<file path="config.mk">
export PLATFORM = ihp-sg13g2
export DESIGN_NAME = dcache_miss_ctrl
export DESIGN_NICKNAME = d
export VERILOG_FILES = /design/src/rtl/dcache_miss_ctrl.sv
export SDC_FILE = /design/constraint.sdc
export NUM_CORES = 1
export LEC_CHECK = 0
export ABC_AREA = 1
export ABC_CLOCK_PERIOD_IN_PS = 1500
export BUFFER_PORTS_ARGS = -buffer_cell sg13g2_buf_2
export CAP_MARGIN = 20
export CORE_AREA = 20 20 124 117
export DETAILED_ROUTE_END_ITERATION = 6
export DIE_AREA = 0 0 144 137
export HOLD_SLACK_MARGIN = 0.05
export PLACE_DENSITY = 0.84
export SETUP_SLACK_MARGIN = 0.02
export SLEW_MARGIN = 20
export SYNTH_ARGS = -nofsm -noshare
export SYNTH_HDL_FRONTEND = slang
export SYNTH_SLANG_ARGS = --single-unit
</file>
<file path="constraint.sdc">
create_clock -name clk -period 1.5 [get_ports clk]
set_input_delay 0.075 -clock clk [delete_from_list [all_inputs] [get_ports clk]]
set_output_delay 0.075 -clock clk [all_outputs]
set_load 0.1 [all_outputs]
</file>
<file path="src/rtl/dcache_miss_ctrl.sv">
// dCache miss handler: stalls the CPU on a lookup miss, writes back a dirty
// victim, refills the line word by word from memory, then writes the tag.
module dcache_miss_ctrl #(
  parameter int TAG_WIDTH    = 20,
  parameter int OFFSET_WIDTH = 5,
  parameter int LINE_NUM     = 4,
  localparam int WAY_W       = $clog2(LINE_NUM),
  localparam int INDEX_WIDTH = 32 - TAG_WIDTH - OFFSET_WIDTH,
  localparam int WORD_W      = OFFSET_WIDTH - 2
) (
  input  logic                   clk,
  input  logic                   reset,
  input  logic                   cpu_req,
  input  logic [31:0]            cpu_addr,
  input  logic                   hit,
  input  logic [WAY_W-1:0]       victim_way,
  input  logic                   victim_dirty,
  input  logic [TAG_WIDTH-1:0]   victim_tag,
  output logic                   cpu_stall,
  output logic [1:0]             state,
  output logic                   mem_req,
  output logic                   mem_we,
  output logic [31:0]            mem_addr,
  input  logic                   mem_ack,
  output logic [WAY_W-1:0]       line_way,
  output logic [INDEX_WIDTH-1:0] line_index,
  output logic [WORD_W-1:0]      line_word,
  output logic                   line_we,
  output logic                   tag_we
);

  typedef enum logic [1:0] {
    IDLE   = 2'd0,
    WB     = 2'd1,
    REFILL = 2'd2,
    DONE   = 2'd3
  } state_t;

  state_t                 cur, nxt;
  logic [WORD_W-1:0]      cnt, cnt_n;
  logic [TAG_WIDTH-1:0]   miss_tag, miss_tag_n;
  logic [INDEX_WIDTH-1:0] miss_index, miss_index_n;
  logic [WAY_W-1:0]       way_q, way_n;
  logic [TAG_WIDTH-1:0]   vtag_q, vtag_n;
  logic                   miss;

  // Byte offset within the line plays no part in a whole-line fill.
  logic unused_offset;
  assign unused_offset = ^cpu_addr[OFFSET_WIDTH-1:0];

  assign miss = cpu_req && !hit;

  always_ff @(posedge clk or posedge reset) begin
    if (reset) begin
      cur        <= IDLE;
      cnt        <= '0;
      miss_tag   <= '0;
      miss_index <= '0;
      way_q      <= '0;
      vtag_q     <= '0;
    end else begin
      cur        <= nxt;
      cnt        <= cnt_n;
      miss_tag   <= miss_tag_n;
      miss_index <= miss_index_n;
      way_q      <= way_n;
      vtag_q     <= vtag_n;
    end
  end

  always_comb begin
    nxt          = cur;
    cnt_n        = cnt;
    miss_tag_n   = miss_tag;
    miss_index_n = miss_index;
    way_n        = way_q;
    vtag_n       = vtag_q;
    mem_req      = 1'b0;
    mem_we       = 1'b0;
    mem_addr     = '0;
    line_we      = 1'b0;
    tag_we       = 1'b0;
    case (cur)
      IDLE: begin
        if (miss) begin
          miss_tag_n   = cpu_addr[31 -: TAG_WIDTH];
          miss_index_n = cpu_addr[OFFSET_WIDTH +: INDEX_WIDTH];
          way_n        = victim_way;
          vtag_n       = victim_tag;
          cnt_n        = '0;
          nxt          = victim_dirty ? WB : REFILL;
        end
      end
      WB: begin
        mem_req  = 1'b1;
        mem_we   = 1'b1;
        mem_addr = {vtag_q, miss_index, cnt, 2'b00};
        if (mem_ack) begin
          cnt_n = cnt + WORD_W'(1);
          if (cnt == '1) nxt = REFILL;
        end
      end
      REFILL: begin
        mem_req  = 1'b1;
        mem_addr = {miss_tag, miss_index, cnt, 2'b00};
        line_we  = mem_ack;
        if (mem_ack) begin
          cnt_n = cnt + WORD_W'(1);
          if (cnt == '1) nxt = DONE;
        end
      end
      DONE: begin
        tag_we = 1'b1;
        nxt    = IDLE;
      end
    endcase
  end

  // The only input-dependent stall term is masked so reset forces every output low.
  assign cpu_stall  = !reset && (((cur == IDLE) && miss) || (cur != IDLE));
  assign state      = cur;
  assign line_way   = way_q;
  assign line_index = miss_index;
  assign line_word  = cnt;

endmodule

</file>
# Yosys cells after proc, flatten, opt, wreduce, memory -nomap -nowiden
# Index checks and enable logic that the tools add are counted.
dict set report word_totals {
  out_inout_bits 51
  elab_cells 45
  regBits 54
}
dict set report classes {
  n_mux 15
  n_addsub 1
  n_eq_ne 10
  n_reduce_logical 13
}
# op count
set op_table {}
lappend op_table {{one-hot mux 32 bit (2 select lines)} 1}
lappend op_table {{2-to-1 mux 2 bit} 6}
lappend op_table {{!= test 2 bit, second input constant} 5}
lappend op_table {{one-hot mux 2 bit (4 select lines)} 1}
lappend op_table {{2-to-1 mux 3 bit} 2}
lappend op_table {{one-hot mux 3 bit (2 select lines)} 1}
lappend op_table {{AND reduction 5 bit} 1}
lappend op_table {{equality test 2 bit, second input constant} 2}
lappend op_table {{2-to-1 mux 1 bit} 4}
lappend op_table {{nonzero test 2 bit} 2}
lappend op_table {{adder 3 x 1 -> 3 bit, second input constant} 1}
lappend op_table {{equality test 3 bit, second input constant} 1}
lappend op_table {{logical AND 1 bit} 3}
lappend op_table {{AND reduction 3 bit} 1}
lappend op_table {{equality test 2 x 1 -> 1 bit, second input constant} 1}
lappend op_table {{logical NOT 1 bit} 2}
lappend op_table {{logical NOT 2 bit} 1}
lappend op_table {{!= test 2 x 1 -> 1 bit, second input constant} 1}
lappend op_table {{AND reduction 2 bit} 1}
lappend op_table {{OR reduction 2 bit} 1}
lappend op_table {{logical OR 1 bit} 1}

# Longest topological paths before layout
# Gate-level depths: netlist of run 1.
dict set report depth {
  word_depth 5
  depth_mapped 7
  depth_no_buf 7
}

# Least setup slack after synthesis of run 1
# OpenSTA, ideal clock, no wires.
dict set report synth_timing {
  path_kind {reg2reg}
  startpoint {reg cur[0] (netlist: state[0])}
  endpoint {reg cnt[1] (netlist: line_word[1])}
  setup_ns 0.121
  required_time_ns 1.379
  arrival_time_ns 1.766
  stages_incl_launch_ff 6
  synth_period_minus_slack_ns 1.887
  path_slack_ns -0.387
  cell_sequence {dfrbpq_1 -> xor2_1 -> nand2_1 -> nand2_1 -> nand2_1 -> nand2_1}
}
dict set report synth_between {
  elab_chain_len 4
  elab_cells_between_ends 9
}
# element line
set synth_rtl {}
lappend synth_rtl {{from (decl)} 39} ;# state_t cur, nxt;
lappend synth_rtl {{from (signal assigned)} 62} ;# cur <= nxt;
lappend synth_rtl {{equality test 2 bit / equality test 2 x 1 -> 1 bit (equally long branches)} 83} ;# case (cur)
lappend synth_rtl {{OR reduction 2 bit (no source line)} n/a}
lappend synth_rtl {{!= test 2 x 1 -> 1 bit (no source line) / nonzero test 2 bit (equally long branches)} n/a}
lappend synth_rtl {{AND reduction 3 bit (no source line)} n/a}
lappend synth_rtl {{to (signal assigned)} 63} ;# cnt <= cnt_n;
lappend synth_rtl {{to (decl)} 40} ;# logic [WORD_W-1:0] cnt, cnt_n;
# Several ways; a longest one is shown, not always the timed one.
# A chain may end at the register's enable or synchronous reset.

# Worst setup path after layout of run 1
dict set report layout_timing {
  startpoint {reg cur[0] (netlist: state[0])}
  endpoint {out mem_addr[30]}
}
dict set report layout_between {
  elab_chain_len 2
  elab_cells_between_ends 3
}
# element line
set layout_rtl {}
lappend layout_rtl {{equality test 2 bit / equality test 2 x 1 -> 1 bit (equally long branches)} 83}
lappend layout_rtl {{one-hot mux 32 bit (2 select lines) (*)} 83}
lappend layout_rtl {{to (decl)} 23} ;# output logic [31:0] mem_addr,
# Mark *: on every way between the ends. The rest lies on a longest branch, timed or not.

==> results of run 1 <==
## metal layers
layer / global-route usage, % / wire [um]
Metal2: 21.3 / 6470
Metal3: 11.1 / 4630
Metal4: 0 / 217
Metal5: 0 / 0
## power breakdown
| part | switching, mW | internal (mW) |
|---|---|---|
| Clock | 0.314 | 0.263 |
| Sequential | 0.233 | 2.88 |
| Combinational | 3.61 | 1.07 |
| Total | 4.15 | 4.21 |
## final timing paths
kind	startpoint	end	slack [ns]	cells past startpoint
setup reg to reg	state[0]$_DFFE_PP0P_	vtag_q[15]$_DFFE_PP0P_	0.40	5
hold / removal	mem_ack	line_word[0]$_DFFE_PP0P_	0.07	3
hold reg to reg	miss_tag[16]$_DFFE_PP0P_	miss_tag[16]$_DFFE_PP0P_	0.30	2
max in group asynchronous	reset	vtag_q[1]$_DFFE_PP0P_	0.81	4
setup / recovery	state[0]$_DFFE_PP0P_	mem_addr[30]	0.13	5
min in group asynchronous	reset	vtag_q[15]$_DFFE_PP0P_	0.19	2
## flip-flops by register name, summed over array words and instances, names as in the netlist
| register | count |
|---|---|
| line_index | 7 |
| line_way | 2 |
| line_word | 3 |
| miss_tag | 20 |
| state | 2 |
| vtag_q | 20 |
## synth_stat cells, drive strengths merged
master	number	area [um^2]
nand2b	1	9.07
nor2b	9	81.6
o21ai	21	191
buf	16	292
and2	1	9.07
xor2	1	14.5
nand2	40	294
xnor2	2	29.0
tielo	1	7.26
a21oi	24	218
inv	30	163
nand3	5	45.4
mux2	28	508
dfrbpq	54	2650
nor2	29	214
## repair_timing
action                                  in CTS  in global routing
resized for setup                            0                  3
hold endpoints to repair                    49                  0
hold buffers                                49                  0
setup buffers                                0                  0
endpoints found under the setup margin       0                 24
## stage by stage
| step | setup TNS (ns) | std cells | power (mW) | area, um^2 | utilization [%] |
|---|---|---|---|---|---|
| final | 0 | 445 | 8.36 | 6590 | 70.0 |
| after global routing | 0 | 445 | 8.69 | 6590 | 70.0 |
| after CTS | 0 | 445 | 8.35 | 6580 | 69.9 |
| after detailed placement | 0 | 380 | 7.71 | 5600 | 59.5 |
| after global placement | 0 | 380 | 7.61 | 5600 | 59.5 |
| after floorplan | -0.659 | 263 | 6.85 | 4760 | - |
## layout make-up
cell class	instances	area [um^2]	area share [%]
Sequential cell	54	2650	40.2
Clock buffer	14	167	2.53
Timing Repair Buffer	182	1960	29.7
Clock inverter	2	10.9	0.165
Inverter	30	163	2.48
Multi-Input combinational cell	161	1620	24.7
Tie cell	2	14.5	0.220
## worst reg2reg max path, delay by kind of cell (launching register included)
family	cells	stage delay, ns
buffers and inverters	2	0.35
flip-flops	1	0.24
multiplexers	1	0.16
AND/OR/NAND/NOR	2	0.24
## kinds of logic (layout without fill, tap and decap cells)
kind of cell	Yosys count	count (layout)	synth area share [%]
compound gates	45	45	8.65
other cells	1	2	0.154
buf+inv	46	228	9.65
simple gates	85	85	13.8
flops	54	54	56.0
xor+xnor	3	3	0.922
mux	28	28	10.8
==> flow_summary_export.csv, run 1 <==
group,metric,value,unit
outcome,status,"finished clean",
global_routing,grt.total_usage,7.78,%
placed_design,place.gp.congestion,0.571,
worst_setup_path,cp_slowest_cell,"buf_2",
clocking,cts.sinks,54,
worst_setup_path,required,1.42,ns
clocking,root_buffer,"buf_4",
floorplanning,die_area,0.0197,mm^2
min_path,worstHoldPathType,"in2reg",
sta,finalCritPeriodShare,91.4,%
worst_setup_path,worstPathArrival,1.30,ns
sta,slew-limit-headroom,91.1,%
worst_setup_path,worstPathCellList,"inv_1 -> nand2_1 -> buf_1 -> o21ai_1 -> buf_2",
sta,worst_slack,0.128,ns
route,first_iter_violations,140,
worst_setup_path,critPathTopFamily,"buffers and inverters",
final_layout,layout_common_cells,"buf_2 (106), dfrbpq_1 (52), dlygate4sd3_1 (49)",
worst_setup_path,crit_buf_inv,3,
floorplanning,io_pins,111,
worst_setup_path,worstSetupPathType,"reg2out",
global_routing,antenna_found_initial,0,
global_routing,grt-ovfl-total,0,
floorplanning,coreArea,0.00941,mm^2
sta,setup_viol,0,
sta,skew,0.00312,ns
sta,hold_viol,0,
synth,synth.distinct_cells,20,
clocking,cts.clk_slew.worst_paths,0.05,ns
final_layout,drive_above_1_share,27.4,%
sta,rsz0062_at_grt,"true",
sta,period_minus_slack,1.37,ns
placed_design,port_buffers,103,
route,vias_per_cell,5.25,
clocking,cts.htree.levels,3,
floorplanning,die-width,144,um
sta,max_freq,729,MHz
route,routed_wl,11.3,mm
clocking,clockBufferDepth,2,
route,vias,2337,
sta,drv_slew,0,
floorplanning,die_height,137,um
clocking,cts_buffers,9,
final_layout,synthToLayoutAreaGrowth,39.5,%
placed_design,pre_cts_ws,0.294,ns
synth,yosysWarnings,1,
synth,synth-seq-area-share,56.0,%
flow_run,drv_cap,0,
sta,timing.hold.ws,0.0720,ns
pwr,ir_drop,9.63,mV
worst_setup_path,slowest_delay,0.25,ns
synth,syn_area,0.00472,mm^2
sta,drv_fanout,0,
global_routing,grt_max_degree,9,
final_layout,fillerInstances,414,
sta,tightest_slew,0.224,ns
final_layout,final_nets,500,
worst_setup_path,cp_max_fo,8,
final_layout,final_common_cell,"buf_2",
pwr,p_per_area,1270,mW/mm^2
route,drc_errors,0,
route,wl_per_cell,25.4,um
final_layout,insertedDiodeCount,0,
worst_setup_path,start_kind,"flop",
floorplanning,start_util,50.2,%
worst_setup_path,cp-end-kind,"output pin",
synth,synth_cells,262,
floorplanning,num_tap_cells,0,
placed_design,dpl.hpwl,8.24,mm
global_routing,grt_pass1_wl,17.2,mm
route,dr.pass1.iters,4,
global_routing,grt_pass1_vias,2464,
route,ant_nets,0,
clocking,cts_tree,"built",
floorplanning,num_rows,24,
synth,ys_seq_elements,54,
pwr,leakagePower,235,nW
synth,avgSynthCellArea,18.0,um^2
clocking,insertion_delay,0.24,ns
(Power assumes the default switching activity.)
==> inputs of run 2 (changes only) <==
--- a/config.mk
+++ b/config.mk
@@ -6,14 +6,14 @@
 export NUM_CORES = 1
 export LEC_CHECK = 0
 export ABC_AREA = 1
-export ABC_CLOCK_PERIOD_IN_PS = 1500
+export ABC_CLOCK_PERIOD_IN_PS = 1650
 export BUFFER_PORTS_ARGS = -buffer_cell sg13g2_buf_2
 export CAP_MARGIN = 20
-export CORE_AREA = 20 20 124 117
+export CORE_AREA = 17 17 119 112
 export DETAILED_ROUTE_END_ITERATION = 6
-export DIE_AREA = 0 0 144 137
+export DIE_AREA = 0 0 136 129
 export HOLD_SLACK_MARGIN = 0.05
-export PLACE_DENSITY = 0.84
+export PLACE_DENSITY = 0.87
 export SETUP_SLACK_MARGIN = 0.02
 export SLEW_MARGIN = 20
 export SYNTH_ARGS = -nofsm -noshare
==> constraint.sdc (replaced) <==
create_clock -name clk -period 1.65 [get_ports clk]
set_input_delay 0.0825 -clock clk [delete_from_list [all_inputs] [get_ports clk]]
set_output_delay 0.0825 -clock clk [all_outputs]
set_load 0.1 [all_outputs]
==> run 2 against run 1 <==
Net effect: via count up 4.4%; flip-flop and latch count is the same; cell area rose by 0.61%; sequential share of layout area shrank 0.24 points; critical path depth grew 1; wire length down 1.5%; count of clock-buffer cells in the layout unchanged; die area is 11% lower; clock power fell by 9.5%; total power decreased by 9.3%; global-route usage grew 0.98 points; largest power group unchanged.
==> flow_summary_export.csv, run 2 (synthesis gave the netlist of run 1 again) <==
group,metric,value,unit
final_layout,drive_above_1_share,26.6,%
worst_setup_path,required,1.57,ns
final_layout,synthToLayoutAreaGrowth,40.4,%
route,drc_errors,0,
placed_design,place.gp.congestion,0.545,
global_routing,grt.total_usage,8.76,%
final_layout,fillerInstances,393,
worst_setup_path,r2r_end,"vtag_q[16]$_DFFE_PP0P_",
min_path,worstHoldPathType,"in2reg",
route,routed_wl,11.2,mm
sta,slew-limit-headroom,90.6,%
sta,period_minus_slack,1.43,ns
floorplanning,num_rows,24,
worst_setup_path,r2r-start,"state[1]$_DFFE_PP0P_",
sta,setup_viol,0,
placed_design,dpl.hpwl,7.80,mm
final_layout,finish.utilization,72.1,%
final_layout,final_cell_area,0.00663,mm^2
worst_setup_path,cp_max_fo,8,
sta,drv_fanout,0,
floorplanning,die_height,129,um
worst_setup_path,r2r_slack,0.41,ns
pwr,ir_drop,12.1,mV
placed_design,pre_cts_ws,0.354,ns
final_layout,final_common_cell,"buf_2",
placed_design,post-place-cells,386,
sta,finalCritPeriodShare,86.4,%
clocking,cts_setup_buffers,0,
placed_design,place_area,0.00564,mm^2
clocking,cts.clk_slew.worst_paths,0.05,ns
global_routing,antenna_found_initial,0,
sta,setup_tns,0,ns
route,ant_nets,0,
clocking,cts.htree.levels,3,
sta,drv_slew,0,
sta,timing.hold.ws,0.0710,ns
global_routing,grt_pass1_vias,2509,
clocking,cts_buffers,9,
pwr,finalPower,7.59,mW
floorplanning,io_pins,111,
final_layout,layout_common_cells,"buf_2 (104), dfrbpq_1 (52), dlygate4sd3_1 (49)",
floorplanning,die-width,136,um
clocking,root_buffer,"buf_4",
sta,hold_viol,0,
clocking,cts.sinks,54,
sta,rsz0062_at_grt,"false",
route,vias,2439,
min_path,hold_end,"line_word[0]$_DFFE_PP0P_",
route,wl_per_cell,24.7,um
sta,max_freq,701,MHz
worst_setup_path,start_kind,"flop",
final_layout,finalNonFillerCells,451,
pwr,leakagePower,220,nW
worst_setup_path,rr_worst_depth,6,
flow_run,drv_cap,0,
floorplanning,coreArea,0.00919,mm^2
min_path,min_delay_path_depth,3,
floorplanning,start_util,51.4,%
route,dr.pass1.iters,4,
sta,tightest_slew,0.235,ns
floorplanning,num_tap_cells,0,
min_path,hp-start,"mem_ack",
sta,skew,0.00489,ns
placed_design,port_buffers,103,
global_routing,grt-ovfl-total,0,
worst_setup_path,worstSetupPathType,"reg2out",
worst_setup_path,worstPathArrival,1.34,ns
clocking,clockBufferDepth,2,
route,first_iter_violations,171,
sta,worst_slack,0.224,ns
route,vias_per_cell,5.41,
global_routing,grt_max_degree,9,
clocking,cts_tree,"built",
floorplanning,die_area,0.0175,mm^2
final_layout,insertedDiodeCount,0,
outcome,status,"finished clean",
final_layout,final_nets,506,
clocking,insertion_delay,0.23,ns
pwr,p_per_area,1150,mW/mm^2
worst_setup_path,cp-end-kind,"output pin",
global_routing,grt_pass1_wl,16.9,mm
-- run 2: changes by cell type in the layout (fill, tap and decap cells not counted), sizes merged --
| cell | delta |
|---|---|
| buf | +6 |
-- run 2: final cells by class --
cell class                 instances  area (um^2)  share of cell area, %
clock inverter                     2         10.9                  0.164
tie                                2         14.5                  0.219
sequential                        54         2650                   40.0
multi-input combinational        161         1620                   24.5
timing repair buffer             188         2000                   30.1
clock buffer                      14          167                   2.52
inverter                          30          163                   2.46
-- run 2: what timing repair did --
item / 4_1_cts / 5_1_grt
hold endpoints to repair: 49 / 0
endpoints found under the setup margin: 0 / 10
gates resized for setup: 0 / 1
hold buffers: 49 / 0
-- run 2: layer usage --
layer / vias to the layer above / share of wire [%] / wire length, um / track usage (%)
Metal3: 68 / 40 / 4490 / 12.3
Metal4: 0 / 3.9 / 439 / 0.162
Metal1: 1249 / - / - / -
Metal5: - / 0 / 0 / 0
Metal2: 1122 / 56 / 6220 / 24.0
-- run 2: worst max path at each step --
stage	start	to	cells after the start
global route	state[0]$_DFFE_PP0P_	mem_addr[22]	6
global placement	state[0]$_DFFE_PP0P_	mem_addr[27]	6
CTS	state[0]$_DFFE_PP0P_	mem_addr[28]	6
finish	state[0]$_DFFE_PP0P_	mem_addr[22]	6
detailed placement	state[0]$_DFFE_PP0P_	mem_addr[28]	6
floorplan	state[1]$_DFFE_PP0P_	state[1]$_DFFE_PP0P_	6
-- run 2: where the power goes --
group | switching, mW | internal, mW | total (mW)
clock network | 0.283 | 0.239 | 0.522
logic | 3.26 | 0.974 | 4.24
registers | 0.213 | 2.61 | 2.83
-- run 2: critical path, stage by stage, from the launching register on --
cell and delay [ns]:
dfrbpq_2 0.25, inv_1 0.07, nor2_2 0.18, buf_1 0.19
nand2_1 0.09, o21ai_1 0.07, buf_2 0.26
==> inputs of run 3 (changes only) <==
--- a/config.mk
+++ b/config.mk
@@ -5,15 +5,14 @@
 export SDC_FILE = /design/constraint.sdc
 export NUM_CORES = 1
 export LEC_CHECK = 0
-export ABC_AREA = 1
 export ABC_CLOCK_PERIOD_IN_PS = 1650
 export BUFFER_PORTS_ARGS = -buffer_cell sg13g2_buf_2
 export CAP_MARGIN = 20
-export CORE_AREA = 17 17 119 112
+export CORE_AREA = 17 17 116 109
 export DETAILED_ROUTE_END_ITERATION = 6
-export DIE_AREA = 0 0 136 129
+export DIE_AREA = 0 0 133 126
 export HOLD_SLACK_MARGIN = 0.05
-export PLACE_DENSITY = 0.87
+export PLACE_DENSITY = 0.88
 export SETUP_SLACK_MARGIN = 0.02
 export SLEW_MARGIN = 20
 export SYNTH_ARGS = -nofsm -noshare
==> run 3 against run 2 <==
Net effect: sequential share of layout area increased by 1.6 points; flip-flop and latch count unchanged; total power decreased by 1.3%; maximum frequency decreased by 1.6%; clock skew about the same; core utilization increased by 2.3 points; final cell count decreased by 16%; die area decreased by 4.5%; clock power decreased by 9.6%; sequential power increased by 4%; critical path depth decreased by 1; wire length decreased by 8.3%; largest power group unchanged.
==> flow_summary_export.csv, run 3 <==
group,metric,value,unit
global_routing,grt_max_degree,9,
placed_design,dpl.hpwl,7.38,mm
sta,hold_viol,0,
synth,synth-seq-area-share,59.5,%
sta,setup_viol,0,
route,vias,2025,
worst_setup_path,cp_max_fo,8,
sta,setup_tns,0,ns
final_layout,drive_above_1_share,30.4,%
pwr,p_per_area,1180,mW/mm^2
route,dr.pass1.iters,4,
worst_setup_path,cp-end-kind,"output pin",
clocking,cts_buffers,9,
placed_design,place.gp.congestion,0.547,
clocking,insertion_delay,0.23,ns
worst_setup_path,cp_slowest_cell,"dfrbpq_1",
synth,ys.flop_type,"dfrbpq_1",
floorplanning,die-width,133,um
final_layout,final_nets,441,
final_layout,finish.utilization,74.4,%
floorplanning,num_rows,23,
final_layout,fillerInstances,345,
final_layout,multi_input_area,0.00149,mm^2
route,routed_wl,10.2,mm
sta,timing.hold.ws,0.0596,ns
final_layout,layout_common_cells,"buf_2 (105), dfrbpq_1 (54), mux2_1 (50)",
clocking,root_buffer,"buf_4",
synth,yosysMostFrequentCell,"dfrbpq_1",
worst_setup_path,crit_buf_inv,3,
clocking,cts.htree.levels,3,
route,wl_per_cell,26.8,um
pwr,leakagePower,195,nW
outcome,status,"finished clean",
global_routing,grt-ovfl-total,0,
floorplanning,io_pins,111,
sta,rsz0062_at_grt,"false",
clocking,cts_tree,"built",
placed_design,port_buffers,103,
route,drc_errors,0,
synth,synth_top_cell_by_area,"dfrbpq_1",
worst_setup_path,slowest_delay,0.26,ns
global_routing,grt_pass1_wl,15.2,mm
global_routing,antenna_found_initial,0,
sta,max_freq,690,MHz
placed_design,post-place-cells,320,
sta,drv_slew,0,
worst_setup_path,worstPathCellList,"nor2b_1 -> buf_1 -> a22oi_1 -> inv_1 -> buf_2",
floorplanning,start_util,51.9,%
final_layout,finalNonFillerCells,381,
sta,tightest_slew,0.240,ns
synth,synth_cells,202,
route,first_iter_violations,116,
worst_setup_path,critPathTopFamily,"buffers and inverters",
sta,period_minus_slack,1.45,ns
synth,avgSynthCellArea,22.0,um^2
min_path,worstHoldPathType,"in2reg",
synth,synth_top_area_share,59.5,%
sta,finalCritPeriodShare,87.8,%
floorplanning,die_height,126,um
flow_run,drv_cap,0,
final_layout,regArea,0.00265,mm^2
worst_setup_path,required,1.57,ns
clocking,clockBufferDepth,2,
worst_setup_path,start_kind,"flop",
sta,slew-limit-headroom,90.4,%
clocking,cts.sinks,54,
final_layout,final_common_cell,"buf_2",
sta,skew,0.00538,ns
synth,synth.distinct_cells,21,
route,dr_wl_metal4,149,um
final_layout,insertedDiodeCount,0,
global_routing,grt.total_usage,8.30,%
synth,synth_top_cells_by_area,"dfrbpq_1 (60%), mux2_1 (20%), a22oi_1 (5.1%)",
floorplanning,die_area,0.0168,mm^2
synth,ys_seq_elements,54,
floorplanning,num_tap_cells,0,
worst_setup_path,worstSetupPathType,"reg2out",
pwr,ir_drop,11.7,mV
global_routing,grt_pass1_vias,2166,
worst_setup_path,r2r_slack,0.32,ns
clocking,cts.clk_slew.worst_paths,0.05,ns
route,vias_per_cell,5.31,
sta,drv_fanout,0,
route,wl_metal2,5.80,mm
floorplanning,coreArea,0.00855,mm^2
route,ant_nets,0,
route,wl_metal3,4.28,mm
synth,yosysWarnings,1,
synth,synth_common_cells,"dfrbpq_1 (54), mux2_1 (50), inv_1 (23)",
final_layout,synthToLayoutAreaGrowth,43.3,%
worst_setup_path,worstPathArrival,1.37,ns
synth,syn_area,0.00444,mm^2
run 3: cell types whose count changed after synthesis, moves of 17 or more:
cell     change
mux2_1      +22
a21oi_1     -21
a22oi_1     +21
nand2_1     -35
nor2_1      -24
o21ai_1     -17
run 3: timing repair:
action | in CTS | in global routing
endpoints found under the setup margin | 0 | 16
resized for setup | 0 | 1
hold endpoints to repair | 47 | 1
setup buffers | 0 | 2
hold buffers | 47 | 1
run 3: worst paths after layout:
kind / cells past startpoint / from / endpoint
max in group asynchronous: 4 / reset / vtag_q[7]$_DFFE_PP0P_
min in group asynchronous: 2 / reset / line_index[1]$_DFFE_PP0P_
min reg2reg: 1 / line_way[0]$_DFFE_PP0P_ / line_way[0]$_DFFE_PP0P_
min: 2 / victim_tag[13] / vtag_q[13]$_DFFE_PP0P_
max reg2reg: 6 / state[1]$_DFFE_PP0P_ / vtag_q[13]$_DFFE_PP0P_
max: 5 / state[1]$_DFFE_PP0P_ / mem_addr[24]
run 3: power by group:
part	switching (mW)	internal, mW
Combinational	3.02	1.06
Sequential	0.274	2.66
Clock	0.267	0.205
Total	3.56	3.93
run 3: cell type report:
cell class	instances	area share, %
Clock buffer	9	2.05
Sequential cell	54	41.5
Timing Repair Buffer	182	30.7
Multi-Input combinational cell	109	23.4
Clock inverter	2	0.171
Inverter	23	1.97
Tie cell	2	0.228
run 3: cell families (layout without fill, tap and decap cells):
logic type                Yosys count  in the layout  synth area share, %
other                               1              2                0.163
AOI/OAI and AO/OA                  29             29                 6.88
xor gates and xnor gates            2              2                0.653
buffers and inverters              38            216                 6.90
DFF                                54             54                 59.5
and+or+nand+nor                    28             28                 5.43
muxes                              50             50                 20.4
run 3: metal layers:
layer / GRT usage (%) / part of all wire (%)
Metal3: 12.4 / 42
Metal2: 22.0 / 57
Metal4: 0 / 1.5
Metal5: 0 / 0
run 3: stage by stage:
step                setup WS [ns]  power, mW  area [um^2]
floorplan                  0.0554       6.16         4450
global placement            0.334       6.86         5430
detailed placement          0.316       6.94         5430
CTS                        0.0467       7.46         6330
global route               0.0890       7.78         6370
finish                      0.201       7.49         6370
